### config.mk
export PLATFORM = asap7
export DESIGN_NAME = serial_subtractor
export DESIGN_NICKNAME = d
export VERILOG_FILES = /design/src/rtl/serial_subtractor.sv
export SDC_FILE = /design/constraint.sdc
export NUM_CORES = 1
export LEC_CHECK = 0
export ABC_AREA = 1
export BUFFER_PORTS_ARGS = -buffer_cell BUFx4_ASAP7_75t_R
export CAP_MARGIN = 20
export CORE_ASPECT_RATIO = 1.1
export CORE_MARGIN = 2
export CORE_UTILIZATION = 34
export CORNER = TC
export DETAILED_ROUTE_END_ITERATION = 16
export MAX_ROUTING_LAYER = M5
export PLACE_DENSITY_LB_ADDON = 0.05
export SLEW_MARGIN = 30
export SYNTH_ARGS = -nofsm -noshare
export SYNTH_HDL_FRONTEND = slang
export SYNTH_SLANG_ARGS = --single-unit
### constraint.sdc
# times in ps, capacitances in fF
create_clock -name clk -period 345 [get_ports clk]
set_input_delay 17.25 -clock clk [delete_from_list [all_inputs] [get_ports clk]]
set_output_delay 17.25 -clock clk [all_outputs]
set_load 5 [all_outputs]
### src/rtl/serial_subtractor.sv
// serial_subtractor
//   Bit-serial unsigned subtractor: one full-subtractor cell plus a borrow
//   flip-flop, LSB first, one bit per clock. A result takes WIDTH RUN
//   cycles, followed by a single DONE cycle.
//
//   Optional feature macro: SERIAL_SUB_OVF_EN adds the signed-overflow
//   output ovf. Without the macro, that port and its logic are absent.
//
// Ports
//   clk         clock, rising edge
//   rst_n       asynchronous active-low reset
//   start       request; accepted in IDLE or DONE, ignored in RUN
//   a, b        minuend / subtrahend, captured on the accepting edge
//   busy        high in RUN
//   done        one-cycle pulse in DONE; results are valid
//   diff        registered a-b mod 2^WIDTH
//   borrow_out  final borrow (a < b unsigned)
//   ovf         signed overflow (SERIAL_SUB_OVF_EN only)
module serial_subtractor #(
  parameter int WIDTH = 8
) (
  input  logic             clk,
  input  logic             rst_n,
  input  logic             start,
  input  logic [WIDTH-1:0] a,
  input  logic [WIDTH-1:0] b,
  output logic             busy,
  output logic             done,
  output logic [WIDTH-1:0] diff,
  output logic             borrow_out
`ifdef SERIAL_SUB_OVF_EN
  ,
  output logic             ovf
`endif
);

  localparam int CW = $clog2(WIDTH);

  typedef enum logic [1:0] {S_IDLE, S_RUN, S_DONE} state_t;

  state_t           state_q, state_d;
  logic [WIDTH-1:0] a_q, b_q, wd_q, wd_d, diff_q;
  logic [CW-1:0]    cnt_q, cnt_d;
  logic             br_q, bo_q;
  logic             d_bit, bnext, accept, last;

  // Full-subtractor cell on the operand LSBs.
  assign d_bit = a_q[0] ^ b_q[0] ^ br_q;
  assign bnext = (~a_q[0] & b_q[0]) | (~(a_q[0] ^ b_q[0]) & br_q);

  // start is honoured in IDLE and DONE (back-to-back), never in RUN.
  assign accept = start && (state_q != S_RUN);
  assign last   = (state_q == S_RUN) && (cnt_q == CW'(WIDTH - 1));
  assign wd_d   = {d_bit, wd_q[WIDTH-1:1]};
  assign cnt_d  = cnt_q + 1'b1;

  // State register
  always_ff @(posedge clk or negedge rst_n) begin
    if (!rst_n) state_q <= S_IDLE;
    else        state_q <= state_d;
  end

  // Next-state logic
  always_comb begin
    state_d = state_q;
    case (state_q)
      S_IDLE:  if (start) state_d = S_RUN;
      S_RUN:   if (last)  state_d = S_DONE;
      S_DONE:  state_d = start ? S_RUN : S_IDLE;
      default: state_d = S_IDLE;
    endcase
  end

  // Output logic
  always_comb begin
    busy = (state_q == S_RUN);
    done = (state_q == S_DONE);
  end

  // Datapath: operand shifters, borrow FF, counter, working/result regs.
  always_ff @(posedge clk or negedge rst_n) begin
    if (!rst_n) begin
      a_q    <= '0;
      b_q    <= '0;
      wd_q   <= '0;
      cnt_q  <= '0;
      br_q   <= 1'b0;
      diff_q <= '0;
      bo_q   <= 1'b0;
    end else if (accept) begin
      a_q   <= a;
      b_q   <= b;
      wd_q  <= '0;
      cnt_q <= '0;
      br_q  <= 1'b0;
    end else if (state_q == S_RUN) begin
      a_q   <= a_q >> 1;
      b_q   <= b_q >> 1;
      wd_q  <= wd_d;
      cnt_q <= cnt_d;
      br_q  <= bnext;
      if (last) begin
        diff_q <= wd_d;
        bo_q   <= bnext;
      end
    end
  end

  assign diff       = diff_q;
  assign borrow_out = bo_q;

`ifdef SERIAL_SUB_OVF_EN
  // Operand MSBs are shifted out during RUN, so keep copies for the flag.
  logic a_msb_q, b_msb_q, ovf_q;

  always_ff @(posedge clk or negedge rst_n) begin
    if (!rst_n) begin
      a_msb_q <= 1'b0;
      b_msb_q <= 1'b0;
      ovf_q   <= 1'b0;
    end else if (accept) begin
      a_msb_q <= a[WIDTH-1];
      b_msb_q <= b[WIDTH-1];
    end else if (last) begin
      // d_bit is the result MSB on the completion edge.
      ovf_q <= (a_msb_q != b_msb_q) & (d_bit != a_msb_q);
    end
  end

  assign ovf = ovf_q;
`endif

endmodule

# --- Yosys cells after proc, flatten, opt, wreduce, memory -nomap -nowiden ---
# Cells that the tools add are included.
word_totals:
  output_inout_bits: 11
  inputBits: 19
  regBits: 39
  elab_cells: 43
classes:
  n_reduce_logical: 6
  n_eq_ne: 6
  bitwise: 8
  n_mux: 14
  addsub: 1
ops:
  columns: ["op", "n"]
  rows:
  - ["$mux 8", 6]
  - ["$mux 3", 2]
  - ["$pmux 2 s3", 1]
  - ["$mux 2", 2]
  - ["$ne 2x1->1 const B", 2]
  - ["$add 3x1->3 const B", 1]
  - ["$eq 3x3->1 const B", 1]
  - ["$mux 1", 3]
  - ["$not 1->1", 3]
  - ["$reduce_and 3->1", 1]
  - ["$and 1x1->1", 2]
  - ["$eq 2x1->1 const B", 1]
  - ["$eq 2x2->1 const B", 1]
  - ["$logic_and 1x1->1", 2]
  - ["$logic_not 2->1", 1]
  - ["$ne 2x2->1 const B", 1]
  - ["$reduce_and 2->1", 1]
  - ["$reduce_bool 2->1", 1]
  - ["$xor 1x1->1", 2]
  - ["$or 1x1->1", 1]

# --- Depth between registers and ports, before layout ---
# Gate-level depths: netlist of run 1.
logic_depth:
  word_depth: 6
  mapped_depth: 6
  depth_no_buf: 5

# --- Worst setup path before layout of run 1 ---
# Ideal clock, no wire load.
synth_timing:
  kind: "register to register"
  start: "register state_q[1]"
  end: "register a_q[1]"
  setup_slack_ps: 143.3
  setup_ps: 27.7
  path_buffers: 2
  path_stages_with_launch: 6
  arrival_time_ps: 174.0
  period_less_slack_ps: 201.7
  required_time_ps: 317.3
  cell_sequence: "DFFASRHQNx1 -> BUFx6f -> AOI21x1 -> BUFx6f -> NAND2x1 -> NAND3x1"
synth_between:
  elab_chain_cells: 3
  word_cells_on_any_way: 5
  cone_classes: "eq/ne (2); mux (1); reduce/logical (2)"
synth_lines:
  columns: ["element", "line_no", "source"]
  rows:
  - ["from (decl)", "41", "state_t state_q, state_d;"]
  - ["from (signal assigned)", "60", "else state_q <= state_d;"]
  - ["$ne 2x1->1", "52", "assign accept = start && (state_q != S_RUN);"]
  - ["$logic_and 1x1->1", "52", null]
  - ["$mux 8 / $reduce_bool 2->1 (equally long branches)", null, null]
  - ["to (signal assigned)", "97", "a_q <= a_q >> 1;"]
  - ["to (decl)", "42", "logic [WIDTH-1:0] a_q, b_q, wd_q, wd_d, diff_q;"]
# Several ways; a longest one is shown, not always the timed one.
# A chain may end at the register's enable or synchronous reset.

# --- Worst setup path after layout of run 1 ---
layout_timing:
  start: "register state_q[1]"
  end: "output busy"
layout_between:
  elab_chain_cells: 1
layout_lines:
  columns: ["element", "line_no", "source"]
  rows:
  - ["$eq 2x1->1", "76", "busy = (state_q == S_RUN);"]
  - ["to (decl)", "27", "output logic busy,"]
# No other way between the ends.

==> out/metrics.yaml, run 1 <==
routing:
  dr_wl_m3_um: 262
  wire_per_inst_um: 1.43
  antenna_left: 0
  wl_m4_um: 41
  viasPerCell: 4.99
  drc: 0
  dr.pass1.iters: 2
  dr.max_layer_used: "M5"
  wl_um: 533
  wl_m2_um: 209
  vias: 1857
  drtIter0Drc: 54
worst_hold_path:
  worstHoldPathType: "primary input to flip-flop"
power:
  power.density_nw_per_um2: 15400
  sw_frac_of_total: 0.447
  p_int_uw: 332
  p_comb_frac: 0.527
  p_leak_uw: 0.0239
  p_clk_frac: 0.120
  switchingPower_uw: 269
  irDropWorstVdd_v: 0.00315
  seqPwrFrac: 0.354
placement:
  place_hpwl_um: 351
  portBuffers: 29
  place_congestion: 0.566
  postPlaceCellArea_um2: 35.9
sta:
  finalCritPeriodShare: 0.809
  finalHoldViolCount: 0
  setup_viol: 0
  tightestPinTransition_ps: 171
  max_freq_mhz: 3580
  slew_viol_final: 0
  tns_ps: 0
  finalClockSkew_ps: 5.07
  period_needed_ps: 279
  rsz0062_at_grt: "false"
  slew_headroom: 0.466
  timing.hold.ws_ps: 3.40
critical_path:
  crit_fanout: 33
  arrival_ps: 262
  startpoint_type: "flip-flop"
  r2r_start: "cnt_q[0]"
  crit_end: "busy"
  cp-end-kind: "primary output"
  crit_start: "state_q[1]"
  cp.required_ps: 328
  rrSetupSlack_ps: 99
  r2r_cells: 4
  r2r-end: "cnt_q[2]"
  critPathKind: "flip-flop to primary output"
finish:
  design_area_um2: 39.0
  utilization: 0.450
  syn2layout_area_growth_pct: 29.0
  layout_commonest_cell: "NAND2x1"
  layout_common_cells: "NAND2x1, INVx1, DFFASRHQNx1, TIEHIx1, BUFx2"
  drive_above_1_share: 0.277
  num_antenna_cells: 0
  fin_nets: 319
floorplan:
  io_pins: 30
  initial_core_util: 0.349
  fp.dieW_um: 13.0
  die_area_um2: 180
  fp-row-count: 36
  core-area_um2: 86.6
  fp.dieH_um: 13.9
clock_network:
  cts_resized: 0
  ctsHoldBuffers: 21
  clock_latency_ps: 54
  clock_sinks: 38
  clk_pin_slew_ps: 38
  clock_tree.buffer_depth: 2
  cts_tree: "done"
  cts_root_buffer: "BUFx2"
  cts_max_level: 2
  cts_setup_buffers: 0
  cts_buffers: 5
global_routing:
  overflow: 0
  grt_max_degree: 39
  grt_pass1_wl_um: 906
  grt_usage: 0.0509
  first_global_vias: 1899
yosys:
  yosysSeqAreaShare: 0.477
  synthCells: 203
  avgSynthCellArea_um2: 0.149
  synth-seq-cells: 38
  yosys_warnings: 1
  synth_area_um2: 30.2
  ys_types: 20
run:
  cap_violations: 0
outcome:
  outcome: "complete, no violations"
==> synth_stat cells (all sizes together) <==
cell type / count / area (µm²)
INV: 41 / 1.81
DFFASRHQN: 38 / 14.4
AOI21: 3 / 0.350
OAI21: 10 / 1.17
NAND2: 56 / 4.90
AND2: 1 / 0.146
NOR2: 4 / 0.350
NOR3: 1 / 0.160
XNOR2: 1 / 0.160
BUF: 11 / 1.12
AO22: 8 / 1.17
FA: 1 / 0.204
OA21: 1 / 0.102
NAND3: 23 / 3.69
TIEHI: 1 / 0.0437
OAI22: 3 / 0.437
==> logic make-up (layout without fill, tap and decap cells) <==
family,Yosys count,count (layout),synth area share
flip-flops,38,38,0.477
other,1,38,0.00145
AO/OA/AOI/OAI,25,25,0.107
buffers and inverters,52,112,0.0970
XOR/XNOR,1,1,0.00531
adder cells (fa/ha/maj),1,1,0.00676
AND/OR/NAND/NOR,85,85,0.306
==> layer usage <==
layer  GRT usage  up-vias
M3        0.0778       52
M7             -        -
M2        0.0831     1021
M1             -      767
M5        0.0136        0
M4        0.0163       17
M6             -        0
==> critical path, stage by stage (launching register included) <==
cell and delay (ps):
DFFASRHQNx1 89, AND2x4 61, BUFx4 52
==> flip-flops by register name (all words and copies together) (netlist names) <==
| name | cells |
|---|---|
| a_q | 8 |
| br_q | 1 |
| cnt_q | 3 |
| b_q | 8 |
| diff | 8 |
| borrow_out | 1 |
| wd_q | 7 |
| state_q | 2 |
==> metrics by stage <==
| step | total power [µW] | setup WS, ps | std cells |
|---|---|---|---|
| final | 602 | 65.8 | 372 |
| after global routing | 632 | 52.0 | 372 |
| after CTS | 609 | 61.9 | 361 |
| after detailed placement | 534 | 96.3 | 332 |
| after global placement | 534 | 103 | 332 |
| after floorplan | 494 | 143 | 240 |
==> power by group through the flow <==
stage | sequential (µW) | clock, µW | combinational, µW
2_1_floorplan | 209 | 0 | 285
3_3_place_gp | 217 | 0 | 316
3_5_place_dp | 217 | 0 | 316
4_1_cts | 213 | 74.2 | 322
5_1_grt | 216 | 77.4 | 339
6_report | 213 | 71.9 | 317
==> worst min path at each step <==
stage,slack (ps),to,depth (start not counted),start
2_1_floorplan,-4,a_q[0],0,rst_n
3_3_place_gp,40,diff[0],1,rst_n
3_5_place_dp,41,wd_q[1],1,rst_n
4_1_cts,0.2,a_q[6],4,a[6]
5_1_grt,0.0003,b_q[3],4,b[3]
6_report,3,b_q[5],4,b[5]
==> layout make-up <==
cell class	count	area (µm²)
Clock buffer	6	0.539
Clock inverter	2	0.146
Fill cell	472	47.6
Inverter	41	1.81
Multi-Input combinational cell	112	12.8
Sequential cell	38	14.4
Tap cell	72	2.10
Tie cell	38	1.66
Timing Repair Buffer	63	5.47
No activity file was read; power rests on OpenSTA's default activity.
==> run 2, diff against run 1 <==
==> constraint.sdc (replaced) <==
# times in ps, capacitances in fF
create_clock -name clk -period 220 [get_ports clk]
set_input_delay 11 -clock clk [delete_from_list [all_inputs] [get_ports clk]]
set_output_delay 11 -clock clk [all_outputs]
set_load 5 [all_outputs]
==> run 2 against run 1 <==
  * Utilization is 2.4 points higher
  * Routed wire length is 2.6% higher
  * Clock power up 78%
==> out/metrics.yaml, run 2 (same netlist as run 1, synthesis figures left out) <==
critical_path:
  r2r-end: "b_q[4]"
  crit_fanout: 11
  r2r_start: "state_q[1]"
  cp-end-kind: "flip-flop"
  crit_chain: "BUFx3, AOI21x1, BUFx6f, NAND2x1, NAND3x1"
  critPathKind: "flip-flop to flip-flop"
  r2r_cells: 5
  startpoint_type: "flip-flop"
  rrSetupSlack_ps: 8
  arrival_ps: 246
  critPathMaxStageDelay_ps: 74
  crit_path_top_delay_cell: "DFFASRHQNx1"
  cp.required_ps: 254
global_routing:
  grt_pass1_wl_um: 876
  first_global_vias: 1922
  grt_max_degree: 39
  overflow: 0
  grt_usage: 0.0493
worst_hold_path:
  worstHoldPathType: "primary input to flip-flop"
  hold_path_end: "b_q[7]"
  hp-start: "b[7]"
  hold_depth: 5
clock_network:
  clock_tree.buffer_depth: 2
  cts_root_buffer: "BUFx2"
  cts_max_level: 2
  cts_buffers: 5
  cts_tree: "done"
  clk_pin_slew_ps: 35
  clock_sinks: 38
  clock_latency_ps: 52
power:
  p_comb_frac: 0.553
  p_int_uw: 593
  p_leak_uw: 0.0273
  switchingPower_uw: 433
  sw_frac_of_total: 0.422
  irDropWorstVdd_v: 0.00510
  seqPwrFrac: 0.322
  power_uw: 1030
  power.density_nw_per_um2: 25000
  p_clk_frac: 0.125
finish:
  syn2layout_area_growth_pct: 35.9
  drive_above_1_share: 0.318
  layout_common_cells: "NAND2x1, BUFx2, INVx1, DFFASRHQNx1, TIEHIx1"
  num_antenna_cells: 0
  fin_nets: 337
  utilization: 0.474
  layout_commonest_cell: "NAND2x1"
routing:
  wire_per_inst_um: 1.40
  viasPerCell: 5.03
  drc: 0
  wl_m2_um: 211
  dr.pass1.iters: 3
  wl_um: 547
  dr_wl_m3_um: 277
  antenna_left: 0
  drtIter0Drc: 40
  vias: 1963
  wl_m4_um: 35
sta:
  setup_viol: 0
  tightestPinTransition_ps: 191
  period_needed_ps: 212
  max_freq_mhz: 4710
  finalHoldViolCount: 0
  rsz0062_at_grt: "true"
  timing.hold.ws_ps: 10.5
  slew_headroom: 0.404
  finalWorstSetupSlack_ps: 7.50
  finalClockSkew_ps: 4.53
  slew_viol_final: 0
  finalCritPeriodShare: 0.966
floorplan:
  die_area_um2: 180
  fp.dieH_um: 13.9
  core-area_um2: 86.6
  fp-row-count: 36
  io_pins: 30
  initial_core_util: 0.349
  fp.dieW_um: 13.0
placement:
  place_congestion: 0.563
  place_hpwl_um: 379
  portBuffers: 29
  place_ws_ps: 12.5
outcome:
  outcome: "complete, no violations"
run:
  cap_violations: 0
[run 2: through the flow]
stage	setup TNS (ps)	instances	area, µm²
global route	-1.50	390	41.1
finish	0	390	41.1
global placement	0	342	37.2
detailed placement	0	342	37.2
CTS	0	387	40.7
floorplan	0	240	31.8
[run 2: area by class of cell]
class                   count  area (µm²)
well taps                  72        2.10
tie cells                  38        1.66
flip-flops and latches     38        14.4
repair buffers             80        7.26
fillers                   457        45.5
inverters                  41        1.81
clock buffers               8       0.816
multi-input cells         113        13.0
[run 2: routing by layer]
layer,GRT usage,part of all wire
M3,0.0763,0.51
M6,-,0
M4,0.0154,0.064
M7,-,0
M2,0.0777,0.39
M5,0.0154,0.040
[run 2: power by group through the flow]
stage	logic (µW)	registers [µW]	clock network (µW)
floorplan	447	328	0
global placement	547	338	0
detailed placement	548	339	0
CTS	560	331	132
global route	600	334	136
finish	567	330	128
[run 2: critical path, delay by kind of cell (launching register included)]
family	cells	cell delay, ps
compound gates	1	23
buf+inv	2	61
flops	1	74
simple gates	2	31
[run 2: worst max path at each step]
| stage | startpoint | endpoint | cells past startpoint |
|---|---|---|---|
| 5_1_grt | state_q[1] | b_q[4] | 5 |
| 3_5_place_dp | state_q[1] | a_q[5] | 4 |
| 4_1_cts | state_q[0] | busy | 3 |
| 3_3_place_gp | state_q[1] | a_q[5] | 4 |
| 6_report | state_q[1] | b_q[4] | 5 |
| 2_1_floorplan | state_q[1] | a_q[1] | 5 |
[run 2: repair_timing]
item	CTS	global route
hold endpoints to repair	55	0
setup endpoints to repair	1	2
setup buffers	2	2
cloned	0	1
hold buffers	36	0
resized for setup	2	2
==> run 3, diff against run 2 <==
--- a/config.mk
+++ b/config.mk
@@ -6,7 +6,7 @@
 export NUM_CORES = 1
 export LEC_CHECK = 0
 export ABC_AREA = 1
-export BUFFER_PORTS_ARGS = -buffer_cell BUFx4_ASAP7_75t_R
+export BUFFER_PORTS_ARGS = -buffer_cell BUFx2_ASAP7_75t_R
 export CAP_MARGIN = 20
 export CORE_ASPECT_RATIO = 1.1
 export CORE_MARGIN = 2
==> constraint.sdc (replaced) <==
# times in ps, capacitances in fF
create_clock -name clk -period 210 [get_ports clk]
set_input_delay 10.5 -clock clk [delete_from_list [all_inputs] [get_ports clk]]
set_output_delay 10.5 -clock clk [all_outputs]
set_load 5 [all_outputs]
==> run 3 against run 2 <==
  * The run now ends with setup timing unresolved
  * Final cell count up 3.1%
  * Utilization up 1.6 points
  * Clock-buffer cell count down 1
  * Clock power down 21%
  * Clock skew down 0.11 ps
  * Sequential share of layout area down 1.1 points
  * Non-clock buffer count up 14
  * Critical path type is now flip-flop to primary output
  * Largest power group unchanged
==> out/metrics.yaml, run 3 (same netlist as run 1, synthesis figures left out) <==
power:
  power.density_nw_per_um2: 26900
  irDropWorstVdd_v: 0.00489
  power_uw: 1140
  p_leak_uw: 0.0292
placement:
  place_ws_ps: 1.47
  portBuffers: 29
  postPlaceCellArea_um2: 36.7
  place_hpwl_um: 388
  place_inst: 346
  place_congestion: 0.558
run:
  cap_violations: 0
sta:
  slew_headroom: 0.471
  finalWorstSetupSlack_ps: -0.281
  finalClockSkew_ps: 4.41
  max_freq_mhz: 4760
  setup_viol: 1
  rsz0062_at_grt: "true"
  finalCritPeriodShare: 1.00
  tightestPinTransition_ps: 169
  slew_viol_final: 0
  period_needed_ps: 210
  finalHoldViolCount: 0
finish:
  num_antenna_cells: 0
  layout_commonest_cell: "BUFx2"
  fin_nets: 350
  finalNonFillerCells: 402
  drive_above_1_share: 0.370
  design_area_um2: 42.4
  layout_common_cells: "BUFx2, NAND2x1, INVx1, DFFASRHQNx1, TIEHIx1"
  syn2layout_area_growth_pct: 40.5
clock_network:
  cts_root_buffer: "BUFx2"
  clk_pin_slew_ps: 34
  clock_tree.buffer_depth: 2
  cts_tree: "done"
  clock_sinks: 38
  cts_max_level: 2
  clock_latency_ps: 52
  cts_buffers: 5
floorplan:
  die_area_um2: 180
  fp.dieW_um: 13.0
  io_pins: 30
  initial_core_util: 0.349
  fp-row-count: 36
  fp.dieH_um: 13.9
  core-area_um2: 86.6
critical_path:
  arrival_ps: 200
  critPathKind: "flip-flop to primary output"
  crit_fanout: 4
  cp.required_ps: 200
  startpoint_type: "flip-flop"
  cp-end-kind: "primary output"
routing:
  drtIter0Drc: 27
  dr.pass1.iters: 2
  antenna_left: 0
  drc: 0
  vias: 2034
  wl_um: 568
  viasPerCell: 5.06
  wire_per_inst_um: 1.41
outcome:
  outcome: "complete, but fails checks"
  violations: "setup timing"
global_routing:
  overflow: 0
  grt_pass1_wl_um: 911
  grt_max_degree: 39
  grt_usage: 0.0511
  first_global_vias: 1896
worst_hold_path:
  worstHoldPathType: "primary input to asynchronous set/reset pin"
## run 3: cell count changes in the layout (fill, tap and decap cells not counted), sizes merged
cell,previous run,this run
BUF,88,101
AND2,2,1
## run 3: per-layer routing
metal  global-route usage  vias to the layer above  wire length, µm
M3                 0.0773                       55              285
M6                      -                        0                0
M5                 0.0156                        0               23
M1                      -                      828                -
M2                 0.0832                     1130              225
M4                 0.0158                       21               34
M7                      -                        -                0
## run 3: area by class of cell
class | count | area, µm²
Timing Repair Buffer | 94 | 8.57
Multi-Input combinational cell | 112 | 13.4
Tie cell | 38 | 1.66
Clock buffer | 7 | 0.510
Inverter | 41 | 1.81
Sequential cell | 38 | 14.4
Tap cell | 72 | 2.10
Fill cell | 469 | 44.2
## run 3: what timing repair did
item,4_1_cts,5_1_grt
gates cloned,0,1
setup endpoints to repair,2,19
hold endpoints to repair,55,2
pin swaps,1,12
gates resized for setup,9,22
setup buffers,6,5
hold buffers,35,2
## run 3: worst max-delay path, stage by stage, from the launching register on
cell and delay, ps:
DFFASRHQNx1 66, INVx2 15, BUFx6f 20, BUFx6f 16, NOR2x2 8, BUFx6f 19
## run 3: through the flow
step | setup TNS (ps) | utilization | hold WS [ps]
final | -0.281 | 0.490 | 1.67
after global routing | -43.7 | 0.490 | 3.39
after CTS | -11.1 | 0.469 | 0.178
after detailed placement | 0 | 0.423 | 32.0
after global placement | 0 | 0.423 | 31.9
after floorplan | 0 | - | -10.7
## run 3: report_power, final
part	switching, µW	internal [µW]	total [µW]
Clock	67.3	33.7	101
Combinational	385	312	697
Sequential	31.6	310	342
## run 3: final timing paths
kind,startpoint,to,slack (ps),cells after the start
worst max-delay path,state_q[0],done,-0.3,5
worst min-delay path,rst_n,diff[0],2,2
worst max register to register,state_q[1],b_q[4],2,5
worst min register to register,a_q[7],a_q[7],56,1
max in group asynchronous,rst_n,b_q[4],175,2
min in group clk,b[1],b_q[1],8,5
